--- src/rtl/i2c_pkg.sv ---
// Shared definitions for the I2C target.
//   i2c_tgt_state_t  : target protocol state encoding
//   DEV_ADDR_DEFAULT : default 7-bit device address
//   ACK / NACK       : SDA levels of the acknowledge bit
//   majority3        : 2-of-3 vote used by the optional line glitch filter
package i2c_pkg;

  localparam logic [6:0] DEV_ADDR_DEFAULT = 7'h50;
  localparam logic       ACK              = 1'b0;
  localparam logic       NACK             = 1'b1;

  typedef enum logic [3:0] {
    StIdle,
    StAddr,
    StAddrAck,
    StPtr,
    StPtrAck,
    StWr,
    StWrAck,
    StRd,
    StRdAck,
    StIgnore
  } i2c_tgt_state_t;

  function automatic logic majority3(input logic a, input logic b, input logic c);
    return (a & b) | (a & c) | (b & c);
  endfunction

endpackage

--- src/rtl/i2c_line_sync.sv ---
// Bus line conditioning for the I2C target.
// Each raw line passes a 2-flop synchronizer, then (when I2C_TARGET_GLITCH_FILTER_EN is
// defined) a registered 3-sample majority filter, then an edge-detect register.
//   clk        : system clock
//   scl_in     : raw SCL from the pad
//   sda_in     : raw SDA from the pad
//   scl_rise   : one-cycle pulse, conditioned SCL went 0 -> 1
//   scl_fall   : one-cycle pulse, conditioned SCL went 1 -> 0
//   start      : one-cycle pulse, SDA fell while SCL stayed high
//   stop       : one-cycle pulse, SDA rose while SCL stayed high
//   sda_level  : conditioned SDA level
// The line flops carry no reset on purpose: they keep tracking the bus while the target is
// held in reset, so releasing reset never manufactures a false edge or START.
module i2c_line_sync
  import i2c_pkg::*;
(
  input  logic clk,
  input  logic scl_in,
  input  logic sda_in,
  output logic scl_rise,
  output logic scl_fall,
  output logic start,
  output logic stop,
  output logic sda_level
);

  logic [1:0] scl_sync;
  logic [1:0] sda_sync;
  logic       scl_filt;
  logic       sda_filt;
  logic       scl_prev;
  logic       sda_prev;

  always_ff @(posedge clk) begin
    scl_sync <= {scl_sync[0], scl_in};
    sda_sync <= {sda_sync[0], sda_in};
  end

`ifdef I2C_TARGET_GLITCH_FILTER_EN
  logic [1:0] scl_hist;
  logic [1:0] sda_hist;

  // A change must persist for two samples to win the vote, so 1-clk pulses vanish.
  always_ff @(posedge clk) begin
    scl_hist <= {scl_hist[0], scl_sync[1]};
    sda_hist <= {sda_hist[0], sda_sync[1]};
    scl_filt <= majority3(scl_sync[1], scl_hist[0], scl_hist[1]);
    sda_filt <= majority3(sda_sync[1], sda_hist[0], sda_hist[1]);
  end
`else
  assign scl_filt = scl_sync[1];
  assign sda_filt = sda_sync[1];
`endif

  always_ff @(posedge clk) begin
    scl_prev <= scl_filt;
    sda_prev <= sda_filt;
  end

  assign scl_rise  = scl_filt & ~scl_prev;
  assign scl_fall  = ~scl_filt & scl_prev;
  assign start     = scl_filt & scl_prev & sda_prev & ~sda_filt;
  assign stop      = scl_filt & scl_prev & ~sda_prev & sda_filt;
  assign sda_level = sda_filt;

endmodule

--- src/rtl/i2c_target.sv ---
// I2C target bridging bus transfers into a byte-wide register memory.
// Protocol: [START] addr+R/W [ACK] then either pointer byte [ACK] + write bytes [ACK]...,
// or read bytes each followed by a controller ACK/NACK. The register pointer persists
// across transactions and auto-increments.
//   clk, reset     : system clock, synchronous active-high reset
//   scl_in, sda_in : raw bus levels
//   sda_drive_low  : 1 pulls SDA low (open drain)
//   mem_wr_en      : one-cycle write strobe with mem_addr / mem_wdata
//   mem_rd_en      : one-cycle read strobe with mem_addr; mem_rdata valid 1 clk later
//   busy           : set on address match, cleared by STOP or a non-matching address
// Build option: I2C_TARGET_GLITCH_FILTER_EN adds a majority filter on both lines.
module i2c_target
  import i2c_pkg::*;
#(
  parameter int unsigned DATAWIDTH = 8,
  parameter int unsigned ADDRWIDTH = 6,
  parameter logic [6:0]  DEV_ADDR  = DEV_ADDR_DEFAULT
) (
  input  logic                 clk,
  input  logic                 reset,
  input  logic                 scl_in,
  input  logic                 sda_in,
  output logic                 sda_drive_low,
  output logic                 mem_wr_en,
  output logic                 mem_rd_en,
  output logic [ADDRWIDTH-1:0] mem_addr,
  output logic [DATAWIDTH-1:0] mem_wdata,
  input  logic [DATAWIDTH-1:0] mem_rdata,
  output logic                 busy
);

  logic scl_rise;
  logic scl_fall;
  logic start_det;
  logic stop_det;
  logic sda_level;

  i2c_line_sync u_line_sync (
    .clk       (clk),
    .scl_in    (scl_in),
    .sda_in    (sda_in),
    .scl_rise  (scl_rise),
    .scl_fall  (scl_fall),
    .start     (start_det),
    .stop      (stop_det),
    .sda_level (sda_level)
  );

  i2c_tgt_state_t       state_q;
  logic [3:0]           bit_cnt_q;
  logic [DATAWIDTH-2:0] shift_q;
  logic [DATAWIDTH-1:0] tx_q;
  logic [ADDRWIDTH-1:0] ptr_q;
  logic                 rw_q;
  logic                 ack_drv_q;      // ACK states: low phase of the ACK bit is underway
  logic                 cap_pending_q;  // mem_rdata is valid this cycle

  logic [DATAWIDTH-1:0] rx_byte;
  logic [ADDRWIDTH-1:0] ptr_inc;

  // Byte as it stands once the current rising-edge bit is shifted in.
  assign rx_byte = {shift_q, sda_level};
  assign ptr_inc = ptr_q + 1'b1;

  always_ff @(posedge clk) begin
    if (reset) begin
      state_q       <= StIdle;
      bit_cnt_q     <= '0;
      shift_q       <= '0;
      tx_q          <= '0;
      ptr_q         <= '0;
      rw_q          <= 1'b0;
      ack_drv_q     <= 1'b0;
      cap_pending_q <= 1'b0;
      sda_drive_low <= 1'b0;
      mem_wr_en     <= 1'b0;
      mem_rd_en     <= 1'b0;
      mem_addr      <= '0;
      mem_wdata     <= '0;
      busy          <= 1'b0;
    end else begin
      mem_wr_en     <= 1'b0;
      mem_rd_en     <= 1'b0;
      cap_pending_q <= mem_rd_en;

      if (stop_det) begin
        state_q       <= StIdle;
        sda_drive_low <= 1'b0;
        ack_drv_q     <= 1'b0;
        busy          <= 1'b0;
      end else if (start_det) begin
        // busy is left alone here; the address byte decides it.
        state_q       <= StAddr;
        bit_cnt_q     <= '0;
        sda_drive_low <= 1'b0;
        ack_drv_q     <= 1'b0;
      end else begin
        case (state_q)
          StAddr: begin
            if (scl_rise) begin
              shift_q   <= rx_byte[DATAWIDTH-2:0];
              bit_cnt_q <= bit_cnt_q + 4'd1;
              if (bit_cnt_q == 4'd7) begin
                if (rx_byte[DATAWIDTH-1:1] == DEV_ADDR) begin
                  state_q <= StAddrAck;
                  rw_q    <= rx_byte[0];
                  busy    <= 1'b1;
                end else begin
                  state_q <= StIgnore;
                  busy    <= 1'b0;
                end
              end
            end
          end

          StAddrAck: begin
            if (scl_fall) begin
              if (!ack_drv_q) begin
                ack_drv_q     <= 1'b1;
                sda_drive_low <= ~ACK;
                // Fetch now so the byte is in tx_q before the first data falling edge.
                if (rw_q) begin
                  mem_rd_en <= 1'b1;
                  mem_addr  <= ptr_q;
                end
              end else begin
                ack_drv_q <= 1'b0;
                if (rw_q) begin
                  sda_drive_low <= ~tx_q[DATAWIDTH-1];
                  tx_q          <= {tx_q[DATAWIDTH-2:0], 1'b0};
                  bit_cnt_q     <= 4'd1;
                  state_q       <= StRd;
                end else begin
                  sda_drive_low <= 1'b0;
                  bit_cnt_q     <= '0;
                  state_q       <= StPtr;
                end
              end
            end
          end

          StPtr: begin
            if (scl_rise) begin
              shift_q   <= rx_byte[DATAWIDTH-2:0];
              bit_cnt_q <= bit_cnt_q + 4'd1;
              if (bit_cnt_q == 4'd7) begin
                ptr_q   <= rx_byte[ADDRWIDTH-1:0];
                state_q <= StPtrAck;
              end
            end
          end

          StPtrAck: begin
            if (scl_fall) begin
              if (!ack_drv_q) begin
                ack_drv_q     <= 1'b1;
                sda_drive_low <= ~ACK;
              end else begin
                ack_drv_q     <= 1'b0;
                sda_drive_low <= 1'b0;
                bit_cnt_q     <= '0;
                state_q       <= StWr;
              end
            end
          end

          StWr: begin
            if (scl_rise) begin
              shift_q   <= rx_byte[DATAWIDTH-2:0];
              bit_cnt_q <= bit_cnt_q + 4'd1;
              if (bit_cnt_q == 4'd7) begin
                mem_wr_en <= 1'b1;
                mem_addr  <= ptr_q;
                mem_wdata <= rx_byte;
                state_q   <= StWrAck;
              end
            end
          end

          StWrAck: begin
            if (scl_fall) begin
              if (!ack_drv_q) begin
                ack_drv_q     <= 1'b1;
                sda_drive_low <= ~ACK;
              end else begin
                ack_drv_q     <= 1'b0;
                sda_drive_low <= 1'b0;
                ptr_q         <= ptr_inc;
                bit_cnt_q     <= '0;
                state_q       <= StWr;
              end
            end
          end

          StRd: begin
            if (scl_fall) begin
              if (bit_cnt_q == 4'd8) begin
                sda_drive_low <= 1'b0;
                state_q       <= StRdAck;
              end else begin
                sda_drive_low <= ~tx_q[DATAWIDTH-1];
                tx_q          <= {tx_q[DATAWIDTH-2:0], 1'b0};
                bit_cnt_q     <= bit_cnt_q + 4'd1;
              end
            end
          end

          StRdAck: begin
            if (scl_rise) begin
              if (sda_level == NACK) begin
                state_q <= StIgnore;
              end else begin
                ptr_q     <= ptr_inc;
                mem_rd_en <= 1'b1;
                mem_addr  <= ptr_inc;
                bit_cnt_q <= '0;
                state_q   <= StRd;
              end
            end
          end

          default: ;
        endcase
      end

      if (cap_pending_q) begin
        tx_q <= mem_rdata;
      end
    end
  end

endmodule

--- config.mk ---
export PLATFORM = asap7
export DESIGN_NAME = i2c_target
export DESIGN_NICKNAME = d
export VERILOG_FILES = /design/src/rtl/i2c_pkg.sv /design/src/rtl/i2c_line_sync.sv /design/src/rtl/i2c_target.sv
export SDC_FILE = /design/constraint.sdc
export NUM_CORES = 1
export LEC_CHECK = 0
export ABC_AREA = 1
export BUFFER_PORTS_ARGS = -buffer_cell BUFx3_ASAP7_75t_R
export CORE_MARGIN = 1.2
export CORE_UTILIZATION = 55
export CORNER = BC
export CTS_CLUSTER_SIZE = 30
export DETAILED_ROUTE_END_ITERATION = 16
export GPL_ROUTABILITY_DRIVEN = 0
export HOLD_SLACK_MARGIN = 3.0
export PLACE_DENSITY = 0.84
export SYNTH_ARGS = -nofsm -noshare
export SYNTH_HDL_FRONTEND = slang
export SYNTH_SLANG_ARGS = --single-unit
--- constraint.sdc ---
# times in ps, capacitances in fF
create_clock -name clk -period 500 [get_ports clk]
set_input_delay 125 -clock clk [delete_from_list [all_inputs] [get_ports clk]]
set_output_delay 125 -clock clk [all_outputs]
set_load 2 [all_outputs]
Yosys cells after proc, flatten, opt, wreduce, memory -nomap -nowiden
Cells that the tools add are included.

ROM bits: 0. Bits of input ports: 12. Memories kept: 0. Output and inout port bits: 18. Bits in writable memories: 0. Latch bits: 0. Bits in registers: 56.

Shift-type cells: 0. Bitwise operators: 16. Reductions and logical operators: 25. Magnitude comparators: 0. Multiplexer cells: 68. Equal/unequal tests: 52. $mul: 0. Add/subtract/negate cells: 2. Div/mod/pow operators: 0.

Operators with widths (count): $mux W4 (25); $mux W6 (11); $mux W8 (8); $ne A3 B3 Y1 const B (18); $pmux W6 S3 (2); $ne A2 B2 Y1 const B (16); $pmux W4 S7 (1); $reduce_and A14 Y1 (2); $eq A4 B3 Y1 const B (5); $pmux W4 S5 (1); $mux W1 (16); $pmux W8 S2 (1); $reduce_and A4 Y1 (3); $reduce_bool A3 Y1 (4); $reduce_and A11 Y1 (1); $reduce_and A10 Y1 (1); $ne A3 B1 Y1 const B (3); $not A1 Y1 (9); $reduce_and A9 Y1 (1); $reduce_or A3 Y1 (3); $eq A4 B2 Y1 const B (2); $eq A4 B4 Y1 const B (2); $ne A2 B1 Y1 const B (4); $reduce_and A8 Y1 (1); other kinds (16) (23).

Longest topological paths before layout
Gate-level depths: netlist of run 1.

Word-level depth: 7. Gate-level depth with buffers: 11. Gate-level depth less buffers: 10.

Modules after synthesis
Synthesis of run 1 repeated with hierarchy kept, for this count alone.

Cells, all modules: 474. Area total of the unflattened synthesis: 55.827 sq um.

By module, submodules not included: i2c_target (instances 1, area each 52.969 sq um, seq. area each 14.580 sq um, cells each 455); i2c_line_sync (instances 1, area each 2.858 sq um, seq. area each 1.750 sq um, cells each 19).

Worst setup path after synthesis of run 1
OpenSTA, ideal clock, no wires.

Kind: input to register. Start point: input reset. End point: register shift_q[3]. Stages on the path: 4. Required time: 489.8 ps. Arrival time: 233.0 ps. Slack: 256.8 ps. Setup time: 10.2 ps. Cells stage by stage: BUFx2 > INVx1 > BUFx2 > OA211x2.

RTL lines: start, declared (line i2c_target.sv:20) `input logic reset,`; end signal, assigned (line i2c_target.sv:101) `shift_q <= rx_byte[DATAWIDTH-2:0];`; end signal, assigned (line i2c_target.sv:144) `shift_q <= rx_byte[DATAWIDTH-2:0];`; end signal, assigned (line i2c_target.sv:169) `shift_q <= rx_byte[DATAWIDTH-2:0];`; end, declared (line i2c_target.sv:51) `logic [DATAWIDTH-2:0] shift_q;`.

No word-level cell between the ends.

Worst setup path in the final report of run 1
Start point: register state_q[0]. End point: register mem_addr[2].

Cells in the longest elaborated chain, start to end: 3. Elaborated cells on any way between the ends: 13. Classes of those cells: eq/ne: 10; mux: 1; reduce/logical: 2.

Ends and longest elaborated chain: start, declared (line i2c_target.sv:49) `i2c_tgt_state_t state_q;`; start signal, assigned (line i2c_target.sv:67) `state_q <= StIdle;`; start signal, assigned (line i2c_target.sv:87) `state_q <= StIdle;`; start signal, assigned (line i2c_target.sv:93) `state_q <= StAddr;`; $eq A4 B4 Y1 (tied with other cells) (line i2c_target.sv:98) `case (state_q)`; $ne A2 B2 Y1 (no source line) or $reduce_bool A3 Y1 (tied branches); $reduce_and A10 Y1 (no source line); end signal, assigned (line i2c_target.sv:124) `mem_addr <= ptr_q;`; end signal, assigned (line i2c_target.sv:173) `mem_addr <= ptr_q;`; end signal, assigned (line i2c_target.sv:215) `mem_addr <= ptr_inc;`; end, declared (line i2c_target.sv:26) `output logic [ADDRWIDTH-1:0] mem_addr,`.

Several ways; a longest one is shown, not always the timed one. A chain may end at the register's enable or synchronous reset.

==> summary.txt, run 1 <==
Setup path
  – Crit path arrival time: 307 ps
  – Worst path required time: ~530 ps
  – Crit path buf inv count: 1
  – Worst R2R End: mem_addr[2]
  – Slowest cell on crit path: DFFHQNx1
  – Reg-to-reg slack, setup: 224 ps
  – Setup CP Type: reg2reg
  – Setup crit end kind: flop
  – Cell family with most CP delay: simple AND/OR/NAND/NOR gates
  – R2r worst-path depth: 9
  – CP cell instances: INVx2 -> NOR2x1 -> NAND2x2 -> NAND2x1 -> AOI21x1 -> NAND3x2 -> NOR2x2 -> NAND2x1 -> AOI21x1
  – Crit Path Max Fanout: 11
  – Launch instance of the worst register-to-register path: state_q[0]
  – Crit start category: flop
  – CP peak stage delay: 79 ps

Final layout
  – Layout area overhead: 6.266%
  – Fin area: 61.82 um2
  – Layout cell share with drive strength beyond 1: between 20 and 25%
  – Nets: 522
  – Antenna cell count: 0

Yosys
  – Post-synth cell types: 31
  – Sequential area share after synthesis: 28.07%
  – Simple-Gate Fraction of Synth Area: roughly 40%
  – Adder-Cell Fraction of Synth Area: 0%
  – Complex-gate fraction of the synthesized area: 21.20%
  – Yosys reg bits: 56
  – Syn Nets: about 500
  – Syn_area_per_cell: ~0.12 um2
  – Async set-or-reset flop fraction in the synthesized netlist: 0%
  – Cells after Synth: 487
  – Synthesized cell area: 58.17 um2
  – XOR/XNOR share of the synthesized area: 1.930%
  – Synth warn: 1
  – Prevailing post-synth register cell: DFFHQNx1
  – Main combinational cell family by area after synthesis: simple AND/OR/NAND/NOR gates

Placed design
  – Dpl hpwl: just under 800 um
  – Area after DPL: 61.38 um2
  – Input/output buffers: 29
  – Pre-CTS setup slack: 199.2 ps

Floorplan
  – Core area: a little over 100 um2
  – Std cell rows: 37
  – Die Wd: 12.68 um
  – Die Height: between 10 and 15 um
  – Initial Util: roughly 57%
  – Full die area: around 160 um2
  – I/O pin total: 30

Clock tree
  – H-tree levels: 2
  – CTS Hold Buffers Added: 0
  – Maximum root-to-sink buffer count: 2
  – CTS Buf Count: 5
  – Setup repair bufs after CTS: 0
  – Post-cts gate resize count: 0
  – Clock latency on the worst-skew pair: about 43 ps
  – CTS Sinks: 56
  – Worst-path clk slew: 35 ps
  – Root buf cell: BUFx2
  – CTS tree: done

Timing
  – Slew of the pin with the lowest slew margin: 141.7 ps
  – Worst setup margin: 224.4 ps
  – Final clock skew: 4.598 ps
  – Min cycle time layout: 275.6 ps
  – Final setup violation count: 0
  – Slew headroom: 55.71%
  – Setup_tns: 0 ps
  – Final hold vios: 0
  – RSZ-0062 raised after global routing: no
  – Final period utilization: 55.13%
  – Slew Viols, Final: 0
  – Fmax: roughly 3600 MHz

Global routing
  – Global route overflow: 0
  – First-pass GRT wire length: 1637 um
  – Vias in the first global route: roughly 3.7k
  – Largest net degree at the start of global routing: 25
  – Global-route usage over all layers: 7.489%

Worst hold path
  – Worst min path class: reg2reg
  – Hold Startpoint: u_line_sync.sda_sync[0]
  – WHS Endpoint: u_line_sync.sda_sync[1]
  – Hold Crit Depth: 1

Routing
  – Detailed Route Iter0 Violations: 86
  – DR vias: just under 4k
  – Vias per cell: 6.597
  – Drt wl/cell: 1.678 um
  – Routed WL: 978 um
  – Number of remaining DRC errors: 0
  – Antenna Nets Post-Route: 0
  – Pre-antenna DRT Iters: 4

Power
  – Power per cell area: 11500 nW/um2
  – Design Power: between 0.7 and 0.8 mW
  – Maximum vdd drop: 4.169 mV
  – Leak: 40.74 nW

Outcome
  – Status: completed

Job
  – Max Cap Viol: 0
==> registers in the layout, indices dropped and copies added, names as in the netlist, 2 cells and up <==
signal,count
tx_q,8
u_line_sync.scl_sync,2
shift_q,7
bit_cnt_q,4
state_q,4
mem_wdata,8
ptr_q,6
u_line_sync.sda_sync,2
mem_addr,6
==> metrics by stage <==
stage	hold slack (ps)	utilization [%]	std cells
after floorplan	28.16	-	487
after global placement	28.46	60.20	577
after detailed placement	28.59	60.20	577
after CTS	30.07	60.63	583
after global routing	31.43	60.63	583
final	30.00	60.63	583
==> metal layers <==
metal | up-vias | routed length (um) | share of wire [%] | track usage, %
M6 | 0 | 0 | 0 | 0
M2 | 2070 | 375 | 38 | 16.31
M3 | 173 | 516 | 53 | 16.41
M1 | 1573 | - | - | -
M7 | - | 0 | 0 | 0
M4 | 30 | 62 | 6.3 | 1.564
M5 | 0 | 23 | 2.4 | 1.711
==> cell usage after synthesis (2+ instances only) <==
cell type / number / area (um2)
NAND2x1: 86 / 7.523
INVx1: 68 / 2.974
NOR2x1: 67 / 5.861
DFFHQNx1: 56 / 16.33
AOI21x1: 33 / 3.849
OAI21x1: 29 / 3.383
AO21x1: 24 / 2.100
NAND3x1: 21 / 3.368
OA211x2: 15 / 1.750
AND2x2: 14 / 1.225
NAND2x2: 13 / 1.895
NOR2x2: 10 / 1.458
INVx2: 9 / 0.5249
BUFx2: 8 / 0.5832
XOR2x2: 7 / 1.123
NOR3x1: 6 / 0.9623
OA21x2: 3 / 0.3062
AND3x1: 2 / 0.1750
BUFx12f: 2 / 0.5249
BUFx6f: 2 / 0.2916
NAND3x2: 2 / 0.5832
==> layout by cell type, fill, tap and decap left out, drive strengths merged <==
cell type and n:
OR2 1, AND2 14, NAND3 23, OAI21 29, AOI211 1, AO32 1, OA21 3, NOR3 6
AO21 24, AO31 1, OAI22 1, AO22 1, NAND2 99, AOI22 1, AND3 2, BUF 34
DFFHQN 56, NOR2 77, INV 80, OA211 15, XOR2 7, AOI21 33
==> where the power goes <==
part,switching (mW),leakage [nW],internal (mW)
sequential,0.0327,9.14,0.201
combinational,0.268,31.3,0.143
clock,0.0514,0.266,0.0150
==> cell families (layout without fill, tap and decap cells) <==
logic type                after synthesis  count (layout)
and+or+nand+nor                       222             222
AOI/OAI and AO/OA                     110             110
buffers and inverters                  92             114
DFF                                    56              56
xor gates and xnor gates                7               7
==> final cells by class <==
cell class | instances | area [um2]
clock inverters | 1 | 0.07290
fillers | 510 | 40.14
flip-flops and latches | 56 | 16.33
clock buffers | 5 | 0.3645
well taps | 74 | 2.158
repair buffers | 29 | 2.537
multi-input cells | 339 | 36.60
inverters | 79 | 3.762
==> worst max-delay path by stage <==
stage                          start            to  slack [ps]  depth (start not counted)
after floorplan                reset    shift_q[3]         257                          4
after global placement         reset  mem_wdata[7]         202                          3
after detailed placement       reset  mem_wdata[7]         199                          3
after CTS                 state_q[0]   mem_addr[5]         228                          9
after global routing      state_q[0]   mem_addr[1]         214                          9
final                     state_q[0]   mem_addr[2]         224                          9
Power figures use the tool's default switching activity.
==> run 2, diff against run 1 <==
- PLACE_DENSITY: 0.84 -> 0.87
- clock period: 500 -> 230 ps (I/O delays scaled with it)
==> run 2 against run 1 <==
  * Setup slack got worse by 220 ps
  * Via count increased by 0.62%
  * Clock skew increased by 0.50 ps
  * Routed wire length increased by 4.0%
  * Highest routed layer unchanged
  * Cell area increased by 4.0%
  * Clock power increased to 4.4 times the previous value
  * Register-to-register slack got worse by 220 ps
  * Fmax increased by 25%
==> summary.txt, run 2 (synthesis results as in run 1) <==
Timing
  – Worst setup margin: 8.713 ps (-215.6 ps)
  – Final period utilization: 96.21% (+41 points)
  – Hold WS: 16.82 ps (-13.18 ps)
  – Final clock skew: 5.094 ps (+0.4962 ps)
  – Final hold vios: 0 (unchanged)
  – Slew of the pin with the lowest slew margin: 92.30 ps (-49.44 ps)
  – Final setup violation count: 0 (unchanged)
  – Slew Viols, Final: 0 (unchanged)
  – RSZ-0062 raised after global routing: no
  – Fmax: 4519 MHz (+25%)
  – Min cycle time layout: 221.3 ps (-54.36 ps)
  – Slew headroom: 71.16% (+15 points)
  – Setup_tns: 0 ps (unchanged)

Final layout
  – Regs by FF count: mem_wdata x8, tx_q x8, shift_q x7
  – Most common cell after layout, fill and taps aside: NAND2x1
  – Nets: 540 (+3.4%)
  – Commonest cells after routing, fill and taps aside: NAND2x1 (86), INVx1 (68), NOR2x1 (67)
  – Layout cell share with drive strength beyond 1: 24.95% (+2.9 points)
  – Antenna cell count: 0 (unchanged)
  – Layout area overhead: 10.55%

Global routing
  – Global-route usage over all layers: 7.868% (+0.38 points)
  – First-pass GRT wire length: 1711 um (+4.5%)
  – Largest net degree at the start of global routing: 25 (unchanged)
  – Vias in the first global route: 3764 (+1.8%)
  – Global route overflow: 0 (unchanged)

Routing
  – DR vias: 3870 (+0.62%)
  – Detailed Route Iter0 Violations: 84 (-2.3%)
  – Routed WL: 1017 um (+4.0%)
  – Pre-antenna DRT Iters: 4 (unchanged)
  – Antenna Nets Post-Route: 0 (unchanged)
  – Drt wl/cell: 1.687 um (+0.54%)
  – Number of remaining DRC errors: 0 (unchanged)
  – Vias per cell: 6.418 (-2.7%)

Job
  – Max Cap Viol: 0 (unchanged)

Clock tree
  – CTS Buf Count: 5 (unchanged)
  – Setup repair bufs after CTS: 0 (unchanged)
  – H-tree levels: 2 (unchanged)
  – Post-cts gate resize count: 0 (unchanged)
  – CTS Hold Buffers Added: 0 (unchanged)
  – Clock latency on the worst-skew pair: 47 ps (+4 ps)
  – Maximum root-to-sink buffer count: 2 (unchanged)
  – Worst-path clk slew: 42 ps (+7 ps)
  – CTS tree: done
  – Root buf cell: BUFx2
  – CTS Sinks: 56 (unchanged)

Placed design
  – Pre-CTS setup slack: 13.47 ps (-185.8 ps)
  – Input/output buffers: 29 (unchanged)
  – Dpl hpwl: 815.9 um (+3.5%)

Floorplan
  – Die Height: 12.68 um (unchanged)
  – Initial Util: 57.06% (unchanged)
  – Core area: 102.0 um2 (unchanged)
  – Full die area: 160.9 um2 (unchanged)
  – Die Wd: 12.68 um (unchanged)
  – Std cell rows: 37 (unchanged)
  – I/O pin total: 30 (unchanged)

Setup path
  – Crit Path Max Fanout: 14 (+3)
  – Reg-to-reg slack, setup: 9 ps (-216 ps)
  – Worst path required time: 267 ps (-264 ps)
  – Worst R2R End: shift_q[2]
  – Setup CP Type: reg2reg
  – R2r worst-path depth: 6 (-3)
  – Critical path startpoint: state_q[0]
  – Launch instance of the worst register-to-register path: state_q[0]
  – Crit start category: flop
  – Crit path arrival time: 258 ps (-48 ps)
  – Setup crit end kind: flop

Worst hold path
  – Worst min path class: in2reg
  – Hold Crit Depth: 2 (+1)
  – Hold Startpoint: scl_in
  – WHS Endpoint: u_line_sync.scl_sync[0]

Power
  – Maximum vdd drop: 9.889 mV (+140%)
  – Leak: 43.54 nW (+6.9%)
  – Power per cell area: 26790 nW/um2 (+130%)

Outcome
  – Status: completed
-- run 2: changes by cell type in the layout (fill, tap and decap cells not counted), sizes merged --
| cell | previous run | this run |
|---|---|---|
| BUF | 34 | 54 |
-- run 2: routing by layer --
layer	vias up	track usage, %	routed length [um]	share of wire (%)
M7	-	0	0	0
M6	0	0	0	0
M5	0	1.686	22	2.2
M4	28	1.808	72	7.1
M3	173	17.61	553	54
M2	2058	16.63	370	36
M1	1611	-	-	-
-- run 2: metrics by stage --
step                      utilization [%]  instance area (um2)  total power, mW  cells
after floorplan                         -                58.17            1.353    487
after global placement              61.58                62.78            1.428    593
after detailed placement            61.58                62.78            1.439    593
after CTS                           62.93                64.17            1.720    601
after global routing                63.08                64.31            1.772    603
final                               63.08                64.31            1.723    603
-- run 2: where the power goes --
part / internal, mW / leakage, nW / switching, mW / total (mW)
clock network: 0.154 / 1.26 / 0.135 / 0.289
logic: 0.328 / 33.1 / 0.632 / 0.960
registers: 0.437 / 9.14 / 0.0363 / 0.474
-- run 2: worst max path at each step --
stage                   endpoint  slack (ps)  cells after the start
floorplan               ptr_q[1]          20                     10
global placement     mem_addr[5]          18                      8
detailed placement    shift_q[6]          13                      7
CTS                   shift_q[2]           9                      6
global route        bit_cnt_q[1]           2                     11
finish                shift_q[2]           9                      6
-- run 2: area by class of cell --
| type | instances | area [um2] |
|---|---|---|
| clock buffer | 7 | 1.239 |
| clock inverter | 1 | 0.1458 |
| fill | 534 | 37.65 |
| inverter | 79 | 3.762 |
| multi-input combinational | 339 | 36.60 |
| sequential | 56 | 16.33 |
| tap | 74 | 2.158 |
| timing repair buffer | 47 | 4.082 |
-- run 2: worst max-delay path: stages (launching register included) --
cell,delay (ps)
DFFHQNx1,48
BUFx3,27
NOR2x1,21
NAND2x2,20
INVx1,18
OAI21x1,42
OA211x2,32
==> run 3, diff against run 2 <==
- PLACE_DENSITY: 0.87 -> 0.79
- SETUP_SLACK_MARGIN: default -> 15.0
- SYNTH_HIERARCHICAL: default -> 1
- SYNTH_MINIMUM_KEEP_SIZE: default -> 0
==> run 3 against run 2 <==
  * Clock power shrank 42%
  * Setup slack improved by 12 ps
  * Register-to-register slack better by 12 ps
  * Cell count shrank 1.2%
  * Core utilization up 1.8 points
  * Clock-buffer cell count decreased by 1
  * Global-route usage shrank 0.17 points
  * Combinational power is 12% lower
  * Worst hold slack got worse by 9.5 ps
  * Die area decreased by 3.3%
  * Area after synthesis is 4.0% lower
  * Largest cell class unchanged
  * Largest power group unchanged
==> summary.txt, run 3 <==
Outcome
  – Status: completed

Routing
  – Routed WL: 946 um (-7.0%)
  – WL M3: 479 um (-13%)
  – Detailed Route Iter0 Violations: 59 (-30%)
  – Drt wl/cell: 1.587 um (-5.9%)
  – DR vias: 3781 (-2.3%)
  – Wire length on M2: 382 um (+3.2%)
  – Antenna Nets Post-Route: 0 (unchanged)
  – Vias per cell: 6.344 (-1.2%)
  – DR WL M4: 66 um (-8.3%)
  – Pre-antenna DRT Iters: 4 (unchanged)
  – Number of remaining DRC errors: 0 (unchanged)

Clock tree
  – CTS tree: done
  – CTS Buf Count: 5 (unchanged)
  – Worst-path clk slew: 39 ps (-4 ps)
  – Clock latency on the worst-skew pair: 46 ps (about the same)
  – Maximum root-to-sink buffer count: 2 (unchanged)
  – CTS Sinks: 56 (unchanged)
  – H-tree levels: 2 (unchanged)
  – Root buf cell: BUFx2

Power
  – Combinational fraction of design power: 58.1% (+2.4 points)
  – Share of total power in sequential cells: 30.3% (+2.8 points)
  – Leak: 43.14 nW (-0.92%)
  – Maximum vdd drop: 6.692 mV (-32%)
  – Clk pwr share: 11.6% (-5.2 points)
  – Switching share of total power: 48.12% (+1.5 points)
  – Int Pwr: 0.7529 mW (-18%)
  – Net switching power: 0.6984 mW (-13%)
  – Power per cell area: 23050 nW/um2 (-14%)

Timing
  – Final hold vios: 0 (unchanged)
  – RSZ-0062 raised after global routing: no
  – Final clock skew: 4.546 ps (-0.5480 ps)
  – Min cycle time layout: 209.4 ps (-11.91 ps)
  – Setup_tns: 0 ps (unchanged)
  – Final setup violation count: 0 (unchanged)
  – Slew of the pin with the lowest slew margin: 92.58 ps (+0.2835 ps)
  – Slew Viols, Final: 0 (unchanged)
  – Slew headroom: 71.07% (-0.089 points)
  – Final period utilization: 91.04% (-5.2 points)
  – Fmax: 4776 MHz (+5.7%)

Yosys
  – Synthesized cell area: 55.83 um2 (-4.0%)
  – Top cell type's share of synthesized area: 29.25% (+1.2 points)
  – Prevailing post-synth register cell: DFFHQNx1
  – Complex-gate fraction of the synthesized area: 24.47% (+3.3 points)
  – Sequential area share after synthesis: 29.25% (+1.2 points)
  – Post-synth cell types: 37 (+19%)
  – Main combinational cell family by area after synthesis: simple AND/OR/NAND/NOR gates
  – Yosys reg bits: 56 (unchanged)
  – Cells after Synth: 474 (-2.7%)
  – Syn_area_per_cell: 0.1178 um2 (-1.4%)
  – Synth warn: 33 (+32)
  – Adder-Cell Fraction of Synth Area: 0% (unchanged)
  – Dominant cells by area after synthesis: DFFHQNx1 (29%), NAND2x1 (13%), NOR2x1 (9.7%)
  – XOR/XNOR share of the synthesized area: 1.436% (-0.49 points)
  – Simple-Gate Fraction of Synth Area: 34.63% (-5.1 points)
  – Top-count cell post-synth: NAND2x1
  – Post-synth top cells: NAND2x1 (83), INVx1 (69), NOR2x1 (62)
  – Biggest area consumer among synthesized cells: DFFHQNx1
  – Syn Nets: 486 (-2.6%)
  – Async set-or-reset flop fraction in the synthesized netlist: 0% (unchanged)

Setup path
  – CP peak stage delay: 54 ps (+6 ps)
  – CP cell instances: INVx5 -> NAND2x2 -> NOR2x1 -> NOR2x2 -> NAND2x1 -> OR3x1 -> BUFx4f -> NAND2x1 -> OA211x2
  – Crit path buf inv count: 2 (unchanged)
  – Worst path required time: 267 ps (about the same)
  – Crit start category: flop
  – Setup crit end kind: flop
  – Cell mode on critical path: NAND2x1
  – Crit path arrival time: 246 ps (-12 ps)
  – Crit Path Max Fanout: 17 (+3)
  – Cell family with most CP delay: simple AND/OR/NAND/NOR gates
  – Setup CP Type: reg2reg
  – Slowest cell on crit path: DFFHQNx1

Floorplan
  – Die Wd: 12.47 um (-1.7%)
  – Std cell rows: 36 (-2.7%)
  – I/O pin total: 30 (unchanged)
  – Die Height: 12.47 um (-1.7%)
  – Core area: 97.10 um2 (-4.8%)
  – Full die area: 155.6 um2 (-3.3%)
  – Initial Util: 57.49% (+0.44 points)

Placed design
  – Dpl hpwl: 746.8 um (-8.5%)
  – Input/output buffers: 29 (unchanged)
  – Area after DPL: 60.24 um2 (-4.0%)

Final layout
  – Layout area overhead: 12.77%
  – FILL cells: 535 (+0.19%)
  – Antenna cell count: 0 (unchanged)
  – Nets: 535 (-0.93%)
  – Layout cell share with drive strength beyond 1: 26.53% (+1.6 points)
  – Commonest cells after routing, fill and taps aside: NAND2x1 (81), INVx1 (68), NOR2x1 (57)
  – Regs by FF count: mem_wdata x8, tx_q x8, shift_q x7
  – Most common cell after layout, fill and taps aside: NAND2x1
  – Fin area: 62.96 um2 (-2.1%)

Worst hold path
  – Worst min path class: in2reg

Global routing
  – Largest net degree at the start of global routing: 22 (-12%)
  – Global route overflow: 0 (unchanged)
  – Global-route usage over all layers: 7.695% (-0.17 points)
  – Vias in the first global route: 3519 (-6.5%)
  – First-pass GRT wire length: 1573 um (-8.1%)

Job
  – Max Cap Viol: 0 (unchanged)
==> run 3: worst register-to-register path: stages, from the launching register on <==
cell and delay [ps]:
DFFHQNx1 54, INVx5 8, NAND2x2 13, NOR2x1 15, NOR2x2 14, NAND2x1 15
OR3x1 24, BUFx4f 22, NAND2x1 16, OA211x2 20
==> run 3: routing by layer <==
layer / share of wire [%] / up-vias / track usage, %
M5: 1.8 / 0 / 1.747
M4: 7.0 / 20 / 1.877
M3: 51 / 143 / 15.81
M2: 40 / 2024 / 17.77
M1: - / 1594 / -
M6: 0 / 0 / 0
M7: 0 / - / 0
==> run 3: cells by family after synthesis <==
logic type,count (synthesis)
compound gates,122
xor+xnor,5
buf+inv,98
flops,56
simple gates,193
==> run 3: power groups by stage <==
stage,Clock [mW],Combinational [mW],Sequential (mW)
after floorplan,0,0.727,0.442
after global placement,0,0.778,0.454
after detailed placement,0,0.785,0.454
after CTS,0.173,0.793,0.441
after global routing,0.183,0.878,0.442
final,0.168,0.843,0.440
==> run 3: worst paths after layout <==
check                                             start                       to  slack (ps)  depth (start not counted)
worst max register to register     u_line_sync/scl_prev             mem_wdata[7]          21                          9
worst min register to register  u_line_sync/scl_sync[0]  u_line_sync/scl_sync[1]          30                          1
worst min-delay path                             sda_in  u_line_sync/sda_sync[0]           7                          1
worst max-delay path               u_line_sync/scl_prev             mem_wdata[7]          21                          9
==> run 3: layout make-up <==
type                            count  area [um2]  area share [%]
Clock buffer                        6      0.4374          0.6948
Clock inverter                      2      0.1895          0.3011
Timing Repair Buffer               59       5.584           8.870
Multi-Input combinational cell    320       34.35           54.56
Sequential cell                    56       16.34           25.96
Tap cell                           72       2.100           3.335
Inverter                           81       3.951           6.276
==> run 3: what timing repair did <==
item / 4_1_cts / 5_1_grt
hold endpoints to repair: 0 / 1
gates cloned: 0 / 0
resized for setup: 2 / 17
pin swaps: 1 / 5
hold buffers: 0 / 1
setup buffers: 2 / 10
endpoints found under the setup margin: 15 / 41
==> run 3: metrics by stage <==
| step | hold slack (ps) | power (mW) | setup slack (ps) | util [%] | instances |
|---|---|---|---|---|---|
| 2_1_floorplan | 28.16 | 1.169 | 15.09 | - | 474 |
| 3_3_place_gp | 28.45 | 1.232 | 13.69 | 62.04 | 575 |
| 3_5_place_dp | 28.69 | 1.239 | 9.742 | 62.04 | 575 |
| 4_1_cts | 5.858 | 1.407 | 16.35 | 63.00 | 585 |
| 5_1_grt | 3.082 | 1.503 | 16.32 | 64.83 | 596 |
| 6_report | 7.368 | 1.451 | 20.62 | 64.83 | 596 |
